This design was run with modified .lib files in place of the original ASAP7 PDK's. Gate delays, capacitances and power were changed (see the excerpt below), so these are not the results of the original ASAP7. The PDK's .lef, .gds and wire RC files are unchanged.

File: src/rtl/register_file_sb.sv
// 32 x WIDTH two-read/one-write MIPS register file with write-back bypass and a
// per-register pending-write scoreboard that drives operand busy/stall.
module register_file_sb #(
  parameter int WIDTH = 32,
  parameter int CNT_W = 2
) (
  input  logic             clk,
  input  logic             reset,
  input  logic [4:0]       readReg1,
  input  logic [4:0]       readReg2,
  output logic [WIDTH-1:0] readData1,
  output logic [WIDTH-1:0] readData2,
  input  logic             regWrite,
  input  logic [4:0]       writeReg,
  input  logic [WIDTH-1:0] writeData,
  input  logic             issueValid,
  input  logic [4:0]       issueReg,
  output logic             busy1,
  output logic             busy2,
  output logic             stall,
  output logic             scoreErr
);

  localparam logic [CNT_W-1:0] CNT_ZERO = {CNT_W{1'b0}};
  localparam logic [CNT_W-1:0] CNT_ONE  = {{(CNT_W-1){1'b0}}, 1'b1};
  localparam logic [CNT_W-1:0] CNT_MAX  = {CNT_W{1'b1}};

  logic [WIDTH-1:0] regs_q [1:31];
  logic [CNT_W-1:0] cnt_q  [1:31];
  logic [CNT_W-1:0] cnt_d  [1:31];
  logic             score_err_q;
  logic             err_d;
  logic [CNT_W-1:0] cnt_rd1_s;
  logic [CNT_W-1:0] cnt_rd2_s;

  // Scoreboard next state: issue increments, completion decrements, both cancel.
  always_comb begin
    err_d = 1'b0;
    for (int i = 1; i < 32; i++) begin
      cnt_d[i] = cnt_q[i];
      case ({issueValid && (issueReg == 5'(i)), regWrite && (writeReg == 5'(i))})
        2'b10: begin
          if (cnt_q[i] == CNT_MAX) begin
            err_d = 1'b1;
          end else begin
            cnt_d[i] = cnt_q[i] + CNT_ONE;
          end
        end
        2'b01: begin
          if (cnt_q[i] == CNT_ZERO) begin
            err_d = 1'b1;
          end else begin
            cnt_d[i] = cnt_q[i] - CNT_ONE;
          end
        end
        default: cnt_d[i] = cnt_q[i];
      endcase
    end
  end

  // Register array, pending counters and sticky error flag.
  always_ff @(posedge clk) begin
    if (reset) begin
      for (int i = 1; i < 32; i++) begin
        regs_q[i] <= {WIDTH{1'b0}};
        cnt_q[i]  <= CNT_ZERO;
      end
      score_err_q <= 1'b0;
    end else begin
      if (regWrite && (writeReg != 5'd0)) begin
        regs_q[writeReg] <= writeData;
      end
      for (int i = 1; i < 32; i++) begin
        cnt_q[i] <= cnt_d[i];
      end
      score_err_q <= score_err_q | err_d;
    end
  end

  // Bypassed operand reads; $0 and reset force zero.
  always_comb begin
    if (reset || (readReg1 == 5'd0)) begin
      readData1 = {WIDTH{1'b0}};
    end else if (regWrite && (writeReg == readReg1)) begin
      readData1 = writeData;
    end else begin
      readData1 = regs_q[readReg1];
    end
    if (reset || (readReg2 == 5'd0)) begin
      readData2 = {WIDTH{1'b0}};
    end else if (regWrite && (writeReg == readReg2)) begin
      readData2 = writeData;
    end else begin
      readData2 = regs_q[readReg2];
    end
  end

  // Busy unless the last outstanding write is completing right now.
  always_comb begin
    if (readReg1 == 5'd0) begin
      cnt_rd1_s = CNT_ZERO;
    end else begin
      cnt_rd1_s = cnt_q[readReg1];
    end
    if (readReg2 == 5'd0) begin
      cnt_rd2_s = CNT_ZERO;
    end else begin
      cnt_rd2_s = cnt_q[readReg2];
    end
    busy1 = (cnt_rd1_s != CNT_ZERO) &&
            !((cnt_rd1_s == CNT_ONE) && regWrite && (writeReg == readReg1));
    busy2 = (cnt_rd2_s != CNT_ZERO) &&
            !((cnt_rd2_s == CNT_ONE) && regWrite && (writeReg == readReg2));
    stall = busy1 | busy2;
  end

  assign scoreErr = score_err_q;

endmodule
File: config.mk
export PLATFORM = asap7
export DESIGN_NAME = register_file_sb
export DESIGN_NICKNAME = d
export VERILOG_FILES = /design/src/rtl/register_file_sb.sv
export SDC_FILE = /design/constraint.sdc
export NUM_CORES = 2
export LEC_CHECK = 0
export BC_NLDM_LIB_FILES = /design/modified/asap7sc7p5t_AO_RVT_FF_nldm_211120.lib /design/modified/asap7sc7p5t_INVBUF_RVT_FF_nldm_220122.lib /design/modified/asap7sc7p5t_OA_RVT_FF_nldm_211120.lib /design/modified/asap7sc7p5t_SIMPLE_RVT_FF_nldm_211120.lib /design/modified/asap7sc7p5t_SEQ_RVT_FF_nldm_220123.lib
export BUFFER_PORTS_ARGS = -buffer_cell BUFx2_ASAP7_75t_R
export CAP_MARGIN = 20
export CORE_MARGIN = 1
export CORE_UTILIZATION = 44
export CORNER = BC
export DETAILED_ROUTE_END_ITERATION = 10
export SLEW_MARGIN = 15
export SYNTH_ARGS = -nofsm -noshare
export SYNTH_HDL_FRONTEND = slang
export SYNTH_SLANG_ARGS = --single-unit
File: constraint.sdc
# times in ps, capacitances in fF
create_clock -name clk -period 220 [get_ports clk]
set_input_delay 22 -clock clk [delete_from_list [all_inputs] [get_ports clk]]
set_output_delay 22 -clock clk [all_outputs]
set_load 1 [all_outputs]
File: asap7_excerpts/config.mk
# Some lines of asap7/config.mk
# A value set with ?= is a default, which the design's own settings replace.
export DONT_USE_CELLS          = *x1p*_ASAP7* *xp*_ASAP7*
export DONT_USE_CELLS          += SDF* ICG*
export IO_PLACER_H             ?= M4
export IO_PLACER_V             ?= M5
export MIN_ROUTING_LAYER       ?= M2
export MIN_CLK_ROUTING_LAYER   ?= M4
export MAX_ROUTING_LAYER       ?= M7
File: asap7_excerpts/tech.lef
# Some lines of asap7/lef/asap7_tech_1x_201209.lef
LAYER M2
  TYPE ROUTING ;
  DIRECTION HORIZONTAL ;
  WIDTH 0.018 ;
  PITCH 0.045 0.036 ;
END M2
LAYER M3
  TYPE ROUTING ;
  DIRECTION VERTICAL ;
  PITCH 0.036 ;
  WIDTH 0.018 ;
END M3
LAYER M4
  TYPE ROUTING ;
  DIRECTION HORIZONTAL ;
  PITCH 0.048 ;
  WIDTH 0.024 ;
END M4
LAYER M5
  TYPE ROUTING ;
  DIRECTION VERTICAL ;
  PITCH 0.048 ;
  WIDTH 0.024 ;
END M5
LAYER M6
  TYPE ROUTING ;
  DIRECTION HORIZONTAL ;
  PITCH 0.064 ;
  WIDTH 0.032 ;
END M6
LAYER M7
  TYPE ROUTING ;
  DIRECTION VERTICAL ;
  PITCH 0.064 ;
  WIDTH 0.032 ;
  TYPE ROUTING ;
  DIRECTION VERTICAL ;
END M7
# Some lines of asap7/lef/asap7sc7p5t_28_R_1x_220121a.lef
SITE asap7sc7p5t
  CLASS CORE ;
  SIZE 0.054 BY 0.270 ;
END asap7sc7p5t
File: asap7_excerpts/setRC.tcl
# Some lines of asap7/setRC.tcl
# kohm/um and fF/um, for estimates until the routed wires are extracted.
set_layer_rc -layer M2 -resistance 4.62311E-02 -capacitance 1.84542E-01
set_layer_rc -layer M3 -resistance 3.63251E-02 -capacitance 1.53955E-01
set_layer_rc -layer M4 -resistance 2.03083E-02 -capacitance 1.89434E-01
set_layer_rc -layer M5 -resistance 1.93005E-02 -capacitance 1.71593E-01
set_layer_rc -layer M6 -resistance 1.18619E-02 -capacitance 1.76146E-01
set_layer_rc -layer M7 -resistance 1.25311E-02 -capacitance 1.47030E-01
set_wire_rc -signal -resistance 3.23151E-02 -capacitance 1.73323E-01
set_wire_rc -clock -resistance 5.13971E-02 -capacitance 1.44549E-01
File: asap7_excerpts/modified/cells.lib
/* modified .lib (not the original values) */
/* An excerpt, not the whole library; the values are the modified ones that the flow read. It holds,
   for a selection of cell families, the type with the most total area after synthesis. Some cells
   of the worst setup path after layout are included. Delay tables are given for some arcs of that
   path, cut to the rows and columns near its slews and loads. Of an arc's conditions, only those
   that set its delay on the path are kept. The other tables are samples, cut to their first index
   points. Units and nominal conditions, the same in each file, are given once. Everything else is
   left out. */
/* /design/modified/asap7sc7p5t_AO_RVT_FF_nldm_211120.lib (modified) */
library (asap7sc7p5t_AO_RVT_FF_nldm_211120) {
  delay_model : table_lookup;
  capacitive_load_unit (1,ff);
  leakage_power_unit : "1pW";
  time_unit : "1ps";
  voltage_unit : "1V";
  input_threshold_pct_fall : 50;
  input_threshold_pct_rise : 50;
  nom_voltage : 0.77;
  output_threshold_pct_fall : 50;
  output_threshold_pct_rise : 50;
  slew_lower_threshold_pct_fall : 10;
  slew_lower_threshold_pct_rise : 10;
  slew_upper_threshold_pct_fall : 90;
  slew_upper_threshold_pct_rise : 90;
  lu_table_template (delay_template_7x7_x1) {
    variable_1 : input_net_transition;
    variable_2 : total_output_net_capacitance;
  }
  cell (AO21x1_ASAP7_75t_R) {
    area : 0.08748;
    leakage_power () {
      value : 151.728;
    }
    pin (Y) {
      direction : output;
      function : "(A1 * A2) + (B)";
      timing () {
        related_pin : "A2";
        timing_sense : positive_unate;
        timing_type : combinational;
        cell_fall (delay_template_7x7_x1) {
          index_1 ("5, 10, 20");
          index_2 ("0.72, 1.44, 2.88, 5.76");
          values ( \
            "11.4924, 13.3374, 16.5455, 22.4103", \
            "12.6606, 14.4985, 17.6964, 23.568", \
            "14.8673, 16.731, 19.9561, 25.8295" \
          );
        }
      }
      timing () {
        related_pin : "B";
        timing_sense : positive_unate;
        timing_type : combinational;
        when : "(!A1 * A2)";
        cell_fall (delay_template_7x7_x1) {
          index_1 ("5, 10, 20");
          index_2 ("0.72, 1.44");
          values ( \
            "12.738, 14.5936", \
            "13.6856, 15.5426", \
            "15.4609, 17.3363" \
          );
        }
      }
    }
    pin (A1) {
      direction : input;
      capacitance : 0.415405;
      rise_capacitance : 0.415405;
      fall_capacitance : 0.40977;
    }
    pin (A2) {
      direction : input;
      capacitance : 0.424896;
      rise_capacitance : 0.424896;
      fall_capacitance : 0.424781;
    }
    pin (B) {
      direction : input;
      capacitance : 0.42509;
      rise_capacitance : 0.419968;
      fall_capacitance : 0.42509;
    }
  }
  cell (AO221x1_ASAP7_75t_R) {
    area : 0.1458;
    pin (Y) {
      direction : output;
      function : "(A1 * A2) + (B1 * B2) + (C)";
      timing () {
        related_pin : "A2";
        timing_sense : positive_unate;
        timing_type : combinational;
        when : "(A1 * B1 * !B2 * !C)";
        cell_fall (delay_template_7x7_x1) {
          index_1 ("5, 10, 20");
          index_2 ("1.44, 2.88");
          values ( \
            "20.1039, 23.7283", \
            "21.0036, 24.6251", \
            "22.5413, 26.1581" \
          );
        }
      }
    }
    pin (A1) {
      direction : input;
      capacitance : 0.351347;
      rise_capacitance : 0.34631;
      fall_capacitance : 0.351347;
    }
    pin (A2) {
      direction : input;
      capacitance : 0.328442;
      rise_capacitance : 0.326537;
      fall_capacitance : 0.328442;
    }
    pin (B1) {
      direction : input;
      capacitance : 0.382191;
      rise_capacitance : 0.382182;
      fall_capacitance : 0.382191;
    }
    pin (B2) {
      direction : input;
      capacitance : 0.360183;
      rise_capacitance : 0.360183;
      fall_capacitance : 0.356782;
    }
    pin (C) {
      direction : input;
      capacitance : 0.358056;
      rise_capacitance : 0.352881;
      fall_capacitance : 0.358056;
    }
  }
}
/* /design/modified/asap7sc7p5t_INVBUF_RVT_FF_nldm_220122.lib (modified) */
library (asap7sc7p5t_INVBUF_RVT_FF_nldm_211120) {
  lu_table_template (delay_template_7x7_x1) {
    variable_1 : input_net_transition;
    variable_2 : total_output_net_capacitance;
  }
  cell (BUFx2_ASAP7_75t_R) {
    area : 0.0729;
    leakage_power () {
      value : 148.733;
    }
    pin (Y) {
      direction : output;
      function : "A";
    }
    pin (A) {
      direction : input;
      capacitance : 0.565501;
      rise_capacitance : 0.565501;
      fall_capacitance : 0.565172;
    }
  }
  cell (BUFx6f_ASAP7_75t_R) {
    area : 0.1458;
    pin (Y) {
      direction : output;
      function : "A";
      timing () {
        related_pin : "A";
        timing_sense : positive_unate;
        timing_type : combinational;
        cell_fall (delay_template_7x7_x1) {
          index_1 ("10, 20");
          index_2 ("2.88, 5.76, 11.52");
          values ( \
            "13.7661, 15.4336, 18.2774", \
            "16.9338, 18.6272, 21.4189" \
          );
        }
      }
    }
    pin (A) {
      direction : input;
      capacitance : 1.3065;
      rise_capacitance : 1.3065;
      fall_capacitance : 1.30303;
    }
  }
  cell (INVx1_ASAP7_75t_R) {
    area : 0.04374;
    leakage_power () {
      value : 36.5301;
    }
    pin (Y) {
      direction : output;
      function : "!A";
      timing () {
        related_pin : "A";
        timing_sense : negative_unate;
        timing_type : combinational;
        cell_rise (delay_template_7x7_x1) {
          index_1 ("5, 10");
          index_2 ("0.72, 1.44, 2.88");
          values ( \
            "3.39772, 4.68966, 7.21948", \
            "4.36463, 5.78979, 8.30821" \
          );
        }
      }
    }
    pin (A) {
      direction : input;
      capacitance : 0.642693;
      rise_capacitance : 0.642657;
      fall_capacitance : 0.642693;
    }
  }
}
/* /design/modified/asap7sc7p5t_OA_RVT_FF_nldm_211120.lib (modified) */
library (asap7sc7p5t_OA_RVT_FF_nldm_211120) {
  lu_table_template (delay_template_7x7_x1) {
    variable_1 : input_net_transition;
    variable_2 : total_output_net_capacitance;
  }
  power_lut_template (power_template_7x7_x1) {
    variable_1 : input_transition_time;
    variable_2 : total_output_net_capacitance;
  }
  cell (OA211x2_ASAP7_75t_R) {
    area : 0.11664;
    pin (Y) {
      direction : output;
      function : "(A1 * B * C) + (A2 * B * C)";
      timing () {
        related_pin : "B";
        timing_sense : positive_unate;
        timing_type : combinational;
        when : "(A1 * A2 * C)";
        cell_fall (delay_template_7x7_x1) {
          index_1 ("5, 10");
          index_2 ("1.44, 2.88, 5.76");
          values ( \
            "16.3654, 18.2079, 21.1347", \
            "17.3789, 19.2193, 22.1528" \
          );
        }
      }
    }
    pin (A1) {
      direction : input;
      capacitance : 0.400463;
      rise_capacitance : 0.397113;
      fall_capacitance : 0.400463;
    }
    pin (A2) {
      direction : input;
      capacitance : 0.42211;
      rise_capacitance : 0.42185;
      fall_capacitance : 0.42211;
    }
    pin (B) {
      direction : input;
      capacitance : 0.323393;
      rise_capacitance : 0.323393;
      fall_capacitance : 0.318415;
    }
    pin (C) {
      direction : input;
      capacitance : 0.330973;
      rise_capacitance : 0.330973;
      fall_capacitance : 0.324965;
    }
  }
  cell (OA21x2_ASAP7_75t_R) {
    area : 0.10206;
    leakage_power () {
      value : 157.463;
    }
    pin (Y) {
      direction : output;
      function : "(A1 * B) + (A2 * B)";
      internal_power () {
        related_pin : "B";
        when : "(!A1 * A2)";
        rise_power (power_template_7x7_x1) {
          index_1 ("5, 10, 20");
          index_2 ("1.44, 2.88, 5.76");
          values ( \
            "0.402402, 0.421024, 0.441776", \
            "0.391467, 0.408854, 0.430708", \
            "0.382653, 0.395095, 0.402759" \
          );
        }
      }
    }
    pin (A1) {
      direction : input;
      capacitance : 0.457584;
      rise_capacitance : 0.451489;
      fall_capacitance : 0.457584;
    }
    pin (A2) {
      direction : input;
      capacitance : 0.479883;
      rise_capacitance : 0.479883;
      fall_capacitance : 0.479832;
    }
    pin (B) {
      direction : input;
      capacitance : 0.470878;
      rise_capacitance : 0.470878;
      fall_capacitance : 0.465646;
    }
  }
}
/* /design/modified/asap7sc7p5t_SIMPLE_RVT_FF_nldm_211120.lib (modified) */
library (asap7sc7p5t_SIMPLE_RVT_FF_nldm_250407) {
  lu_table_template (delay_template_7x7) {
    variable_1 : input_net_transition;
    variable_2 : total_output_net_capacitance;
  }
  power_lut_template (power_template_7x7) {
    variable_1 : input_transition_time;
    variable_2 : total_output_net_capacitance;
  }
  cell (AND3x1_ASAP7_75t_R) {
    area : 0.08748;
    cell_leakage_power : 85.1166;
    leakage_power () {
      value : 85.1166;
    }
    pin (Y) {
      direction : output;
      function : "(A * B * C)";
      timing () {
        related_pin : "A";
        timing_sense : positive_unate;
        timing_type : combinational;
        cell_rise (delay_template_7x7) {
          index_1 ("5, 10, 20");
          index_2 ("0.72, 1.44");
          values ( \
            "15.7137, 18.2676", \
            "16.9664, 19.5061", \
            "19.4497, 22.0027" \
          );
        }
      }
    }
    pin (A) {
      direction : input;
      capacitance : 0.457325;
      rise_capacitance : 0.456695;
      fall_capacitance : 0.457325;
    }
    pin (B) {
      direction : input;
      capacitance : 0.428713;
      rise_capacitance : 0.428713;
      fall_capacitance : 0.420893;
    }
    pin (C) {
      direction : input;
      capacitance : 0.451792;
      rise_capacitance : 0.451792;
      fall_capacitance : 0.443435;
    }
  }
  cell (NAND2x1_ASAP7_75t_R) {
    area : 0.08748;
    cell_leakage_power : 94.9296;
    leakage_power () {
      value : 94.9296;
    }
    pin (Y) {
      direction : output;
      function : "(!A) + (!B)";
      timing () {
        related_pin : "B";
        timing_sense : negative_unate;
        timing_type : combinational;
        cell_fall (delay_template_7x7) {
          index_1 ("10, 20");
          index_2 ("0.72, 1.44");
          values ( \
            "4.10164, 5.31092", \
            "4.96747, 6.57272" \
          );
        }
      }
      internal_power () {
        related_pin : "B";
        rise_power (power_template_7x7) {
          index_1 ("5, 10, 20");
          index_2 ("0.72, 1.44, 2.88");
          values ( \
            "0.497265, 0.543671, 0.586132", \
            "0.453535, 0.493797, 0.540628", \
            "0.438075, 0.462161, 0.494475" \
          );
        }
      }
    }
    pin (A) {
      direction : input;
      capacitance : 0.981872;
      rise_capacitance : 0.981872;
      fall_capacitance : 0.951232;
    }
    pin (B) {
      direction : input;
      capacitance : 0.9833;
      rise_capacitance : 0.981835;
      fall_capacitance : 0.9833;
    }
  }
  cell (NOR2x1_ASAP7_75t_R) {
    area : 0.08748;
    cell_leakage_power : 83.4887;
    leakage_power () {
      value : 83.4887;
    }
    pin (Y) {
      direction : output;
      function : "(!A * !B)";
      timing () {
        related_pin : "A";
        timing_sense : negative_unate;
        timing_type : combinational;
        cell_rise (delay_template_7x7) {
          index_1 ("5, 10, 20");
          index_2 ("0.72, 1.44, 2.88");
          values ( \
            "6.0407, 7.72253, 11.012", \
            "7.12574, 8.86125, 12.1671", \
            "8.52362, 10.5928, 14.2662" \
          );
        }
      }
    }
    pin (A) {
      direction : input;
      capacitance : 0.904235;
      rise_capacitance : 0.873783;
      fall_capacitance : 0.904235;
    }
    pin (B) {
      direction : input;
      capacitance : 0.916478;
      rise_capacitance : 0.916478;
      fall_capacitance : 0.914851;
    }
  }
  cell (OR3x1_ASAP7_75t_R) {
    area : 0.08748;
    cell_leakage_power : 64.798;
    leakage_power () {
      value : 64.798;
    }
    pin (Y) {
      direction : output;
      function : "(A) + (B) + (C)";
      timing () {
        related_pin : "A";
        timing_sense : positive_unate;
        timing_type : combinational;
        cell_rise (delay_template_7x7) {
          index_1 ("5, 10, 20");
          index_2 ("0.72, 1.44, 2.88");
          values ( \
            "6.49059, 7.84297, 10.3778", \
            "7.40493, 8.75901, 11.2987", \
            "8.65384, 10.0274, 12.6019" \
          );
        }
      }
    }
    pin (A) {
      direction : input;
      capacitance : 0.457587;
      rise_capacitance : 0.457587;
      fall_capacitance : 0.456727;
    }
    pin (B) {
      direction : input;
      capacitance : 0.429231;
      rise_capacitance : 0.421022;
      fall_capacitance : 0.429231;
    }
    pin (C) {
      direction : input;
      capacitance : 0.452388;
      rise_capacitance : 0.443214;
      fall_capacitance : 0.452388;
    }
  }
  cell (XNOR2x2_ASAP7_75t_R) {
    area : 0.16038;
    cell_leakage_power : 202.218;
    leakage_power () {
      value : 202.218;
    }
    pin (Y) {
      direction : output;
      function : "(A * B) + (!A * !B)";
      timing () {
        related_pin : "A";
        timing_sense : non_unate;
        timing_type : combinational;
        cell_rise (delay_template_7x7) {
          index_1 ("5, 10");
          index_2 ("1.44, 2.88, 5.76");
          values ( \
            "12.2338, 13.5716, 15.9734", \
            "12.9155, 14.2565, 16.6558" \
          );
        }
      }
    }
    pin (A) {
      direction : input;
      capacitance : 0.703456;
      rise_capacitance : 0.69929;
      fall_capacitance : 0.703456;
    }
    pin (B) {
      direction : input;
      capacitance : 0.659321;
      rise_capacitance : 0.659321;
      fall_capacitance : 0.596841;
    }
  }
}
/* /design/modified/asap7sc7p5t_SEQ_RVT_FF_nldm_220123.lib (modified) */
library (asap7sc7p5t_SEQ_RVT_FF_nldm_220123) {
  lu_table_template (delay_template_7x7) {
    variable_1 : input_net_transition;
    variable_2 : total_output_net_capacitance;
  }
  power_lut_template (passive_power_template_7x1) {
    variable_1 : input_transition_time;
  }
  cell (DFFHQNx1_ASAP7_75t_R) {
    area : 0.2916;
    leakage_power () {
      value : 171.796;
    }
    pin (QN) {
      direction : output;
      function : "IQN";
      timing () {
        related_pin : "CLK";
        timing_sense : non_unate;
        timing_type : rising_edge;
        cell_rise (delay_template_7x7) {
          index_1 ("5, 10, 20");
          index_2 ("1.44, 2.88");
          values ( \
            "30.4107, 34.877", \
            "31.6678, 36.1392", \
            "33.8045, 38.27" \
          );
        }
      }
    }
    pin (CLK) {
      direction : input;
      capacitance : 0.52201;
      rise_capacitance : 0.517449;
      fall_capacitance : 0.52201;
      internal_power () {
        when : "(!D * !QN)";
        fall_power (passive_power_template_7x1) {
          index_1 ("5, 10");
          values ( \
            "1.1679, 1.15847" \
          );
        }
      }
    }
    pin (D) {
      direction : input;
      capacitance : 0.62135;
      rise_capacitance : 0.62135;
      fall_capacitance : 0.619256;
    }
    ff (IQN,IQNN) {
      clocked_on : "CLK";
      next_state : "!D";
    }
  }
}
# results with the modified .lib
Cells and area after synthesis, for the excerpt's cell types.
Instances and area: DFFHQNx1 (number 1055, area 307.638 sq um); OA21x2 (number 1128, area 115.124 sq um); OA211x2 (number 855, area 99.727 sq um); NAND2x1 (number 948, area 82.931 sq um); BUFx2 (number 915, area 66.704 sq um); AO21x1 (number 377, area 32.980 sq um); INVx1 (number 712, area 31.143 sq um); OR3x1 (number 261, area 22.832 sq um); AO221x1 (number 92, area 13.414 sq um); AND3x1 (number 151, area 13.209 sq um); NOR2x1 (number 128, area 11.197 sq um); XNOR2x2 (number 21, area 3.368 sq um); BUFx6f (number 13, area 1.895 sq um); types not in the excerpt (28) (number 1579, area 181.346 sq um); all cells (number 8235, area 983.508 sq um).

Worst setup path after layout, arc by arc. Loads are pin plus wire capacitance. Wire resistance can move a delay away from a plain table lookup.

Kind: reg-to-output. Clock arrival at the launching flip-flop: 81.8 ps.

Arc by arc: DFFHQNx1 (timing arc CLK to QN, transitions rise to rise, input wire delay 0.0 ps, input slew 13.4 ps, load capacitance 2.46 fF, cell delay 35.5 ps); NAND2x1 (timing arc B to Y, transitions rise to fall, input wire delay 0.3 ps, input slew 19.5 ps, load capacitance 0.42 fF, cell delay 4.3 ps); OA211x2 (timing arc B to Y, transitions fall to fall, input wire delay 0.0 ps, input slew 5.2 ps, load capacitance 0.58 fF, cell delay 15.3 ps); AO21x1 (timing arc B to Y, transitions fall to fall, input wire delay 0.0 ps, input slew 5.9 ps, load capacitance 0.54 fF, cell delay 12.4 ps); AO221x1 (timing arc A2 to Y, transitions fall to fall, input wire delay 0.1 ps, input slew 5.6 ps, load capacitance 1.84 fF, cell delay 21.1 ps); AO21x1 (timing arc A2 to Y, transitions fall to fall, input wire delay 0.4 ps, input slew 13.0 ps, load capacitance 0.59 fF, cell delay 13.0 ps); AO21x1 (timing arc A2 to Y, transitions fall to fall, input wire delay 0.0 ps, input slew 5.5 ps, load capacitance 2.48 fF, cell delay 15.4 ps); OA211x2 (timing arc C to Y, transitions fall to fall, input wire delay 0.9 ps, input slew 14.5 ps, load capacitance 5.97 fF, cell delay 23.2 ps); BUFx6f (timing arc A to Y, transitions fall to fall, input wire delay 2.8 ps, input slew 17.6 ps, load capacitance 1.16 fF, cell delay 15.1 ps).

Arrival: 241.7 ps. Data required time: 198.0 ps. Setup slack: -43.7 ps.

# results with the modified .lib
==> flow_metrics.py <==
metrics = {
    "setup_path": {
        "worstPathRequired_ps": 198,
        "crit_slowest_cell": "DFFHQNx1",
        "cp_common_cell": "AO21x1",
        "worst_r2r_startpoint": "cnt_q[9][0]",
        "r2r_slack_ps": 50,
        "startpoint_type": "flip-flop",
        "critical_path_class": "reg2out",
        "worst_ep_arrival_time_ps": 242,
        "path_cells": "NAND2x1 > OA211x2 > AO21x1 > AO221x1 > AO21x1 > AO21x1 > OA211x2 > BUFx6f",
        "worst_r2r_endpoint": "scoreErr",
        "worst-path-buf-inv": 1,
        "r2r_cells": 9,
        "cp_slowest_stage_delay_ps": 35,
        "crit_family": "compound AO/OA/AOI/OAI gates",
        "critPathCaptureType": "output port",
        "critPathMaxFanout": 2,
    },
    "global_route": {
        "grt_pass1_vias": 69200,
        "grt_pass1_wl_um": 47900,
        "grt_max_degree": 78,
        "grt.overflow.total": 0,
        "grt_usage_pct": 16.5,
    },
    "cts": {
        "cts_buffers": 59,
        "clk_pin_slew_ps": 15,
        "clk_latency_ps": 82,
        "cts_root_buf": "BUFx16f",
        "cts_sinks": 1055,
        "htreeDepth": 2,
        "cts_max_path_buffers": 3,
        "cts_tree": "done",
    },
    "detailed_routing": {
        "first_iter_violations": 2418,
        "wl_per_cell_um": 3.94,
        "firstDrtPassIters": 5,
        "num_vias": 85500,
        "wirelength_um": 35100,
        "antenna_left": 0,
        "viasPerCell": 9.60,
        "drc_errors": 0,
    },
    "synth": {
        "synth_comb_area_leader": "compound AO/OA/AOI/OAI gates",
        "ys_ff_latch": 1055,
        "synthFlopType": "DFFHQNx1",
        "synthAdderAreaFrac_pct": 0,
        "syn_inst": 8235,
        "synth_seq_area_share_pct": 31.3,
        "synth_cell_type_count": 41,
        "synth_xor_area_share_pct": 0.408,
        "async_flop_share_pct": 0,
        "synthesis.area_um2": 984,
        "synth-compound-area-share_pct": 41.1,
        "syn_avg_cell_area_um2": 0.119,
        "synth-simple-area-share_pct": 15.9,
        "yosys_warnings": 3,
        "syn_nets": 8291,
    },
    "placed_design": {
        "place_congestion": 0.633,
        "dp_hpwl_um": 24100,
        "port_buffers": 123,
    },
    "final_layout": {
        "syn2layout_area_growth_pct": 9.09,
        "layout_commonest_cell": "OA21x2",
        "drive_gt1_share_pct": 42.1,
        "fillers": 11200,
        "layout_common_cells": "OA21x2, DFFHQNx1, NAND2x1",
        "antenna_cells_inserted": 0,
        "fin_nets": 8479,
    },
    "min_path": {
        "worstHoldPathCells": 5,
        "worstHoldPathType": "in2reg",
        "hp-start": "writeData[5]",
        "min_to": "regs_q[26][5]",
    },
    "floorplanning": {
        "ios": 124,
        "die_y_um": 49.3,
        "rows": 174,
        "die_w_um": 49.3,
        "core_mm2": 0.00222,
        "fp.dieArea_mm2": 0.00243,
        "start_util_pct": 44.3,
    },
    "timing": {
        "rsz0062_at_grt": "yes",
        "fin_hold_ws_ps": 13.7,
        "finClkSkew_ps": 5.43,
        "hold_viol": 0,
        "fin_crit_ps": 264,
        "drv_slew": 0,
        "timing.fmax_mhz": 3790,
        "setup_viol": 67,
        "layout_setup_ws_ps": -43.7,
        "min_period_over_period_pct": 120,
        "fin_tns_setup_ps": -2269,
        "relSlewSlack_pct": 36.2,
        "worst_pin_slew_ps": 204,
    },
    "power_and_ir_drop": {
        "power.density_mw_per_mm2": 25400,
        "p_leak_nw": 1100,
        "vdd_drop_max_mv": 19.7,
    },
    "run": {
        "cap_viol_max_count": 0,
    },
    "outcome": {
        "outcome": "finished with violations",
        "violations": "setup timing",
    },
}
[per-stage QoR]
| stage | cells | cell area, um2 | total power [mW] | util (%) | setup WS, ps |
|---|---|---|---|---|---|
| 2_1_floorplan | 8235 | 984 | 15.2 | - | 19.9 |
| 3_3_place_gp | 8422 | 1000 | 15.9 | 45.2 | -28.0 |
| 3_5_place_dp | 8422 | 1000 | 15.9 | 45.2 | -28.6 |
| 4_1_cts | 8855 | 1070 | 27.2 | 48.1 | -60.6 |
| 5_1_grt | 8906 | 1070 | 27.5 | 48.3 | -55.9 |
| 6_report | 8906 | 1070 | 27.3 | 48.3 | -43.7 |
[synth_stat cells (all sizes together) (44+ instances only)]
cell type	count	area share, %
AND2	148	1.3
INV	714	3.2
OA33	44	0.65
OA211	855	10
AO32	192	2.3
AND3	151	1.3
OA21	1128	12
BUF	1058	8.2
NAND2	948	8.4
AO221	92	1.4
AO22	97	1.3
OAI21	747	8.9
OR3	261	2.3
AO21	377	3.4
NOR2	129	1.2
DFFHQN	1055	31
[power breakdown]
| group | total [mW] | internal, mW | switching (mW) |
|---|---|---|---|
| Sequential | 11.8 | 11.8 | 0.0780 |
| Combinational | 4.01 | 2.52 | 1.49 |
| Clock | 11.4 | 8.52 | 2.88 |
| Total | 27.3 | 22.8 | 4.45 |
[final cells by class]
cell class                      count  area (um2)  share of cell area (%)
Inverter                          714        31.3                    2.92
Timing Repair Buffer             1185         122                    11.4
Clock inverter                     19        2.51                   0.234
Tap cell                          436        12.7                    1.18
Clock buffer                       89        31.9                    2.98
Multi-Input combinational cell   5408         564                    52.6
Sequential cell                  1055         308                    28.7
[sequential cells by signal (all words and copies together) (netlist names)]
name,flops
cnt_q,62
regs_q,992
scoreErr,1
[routing by layer]
layer  GRT usage (%)  vias up  wire length (um)
M7                 0        -                 3
M6                 0        8                29
M2              37.1    47700             11500
M1                 -    29300                 -
M4              5.76      797              5400
M3              33.8     7701             16900
M5              3.77       31              1300
[timing repair]
action / CTS / global route
pin swaps: 266 / 90
cloned: 0 / 0
hold endpoints to repair: 1054 / 0
hold buffers: 177 / 0
resized for setup: 133 / 18
endpoints found under the setup margin: 67 / 67
setup buffers: 148 / 51
[worst reg2reg max path, delay by kind of cell, from the launching register on]
family	cells	stage delay [ps]
and+or+nand+nor	4	62
buffers and inverters	3	43
DFF	1	33
AOI/OAI and AO/OA	2	27
[worst max path at each step]
| stage | start | endpoint | slack [ps] | cells after the start |
|---|---|---|---|---|
| floorplan | readReg1[0] | readData1[20] | 20 | 10 |
| global placement | readReg2[1] | readData2[1] | -28 | 11 |
| detailed placement | readReg2[1] | readData2[1] | -29 | 11 |
| CTS | regs_q[23][29] | readData2[29] | -61 | 8 |
| global route | regs_q[27][12] | readData2[12] | -56 | 8 |
| finish | regs_q[27][12] | readData2[12] | -44 | 8 |
[cell families (layout without fill, tap and decap cells)]
family          Yosys count  after routing
buf+inv                1772           2007
compound gates         3626           3626
simple gates           1757           1757
flops                  1055           1055
xor+xnor                 25             25
Power figures use the tool's default switching activity.
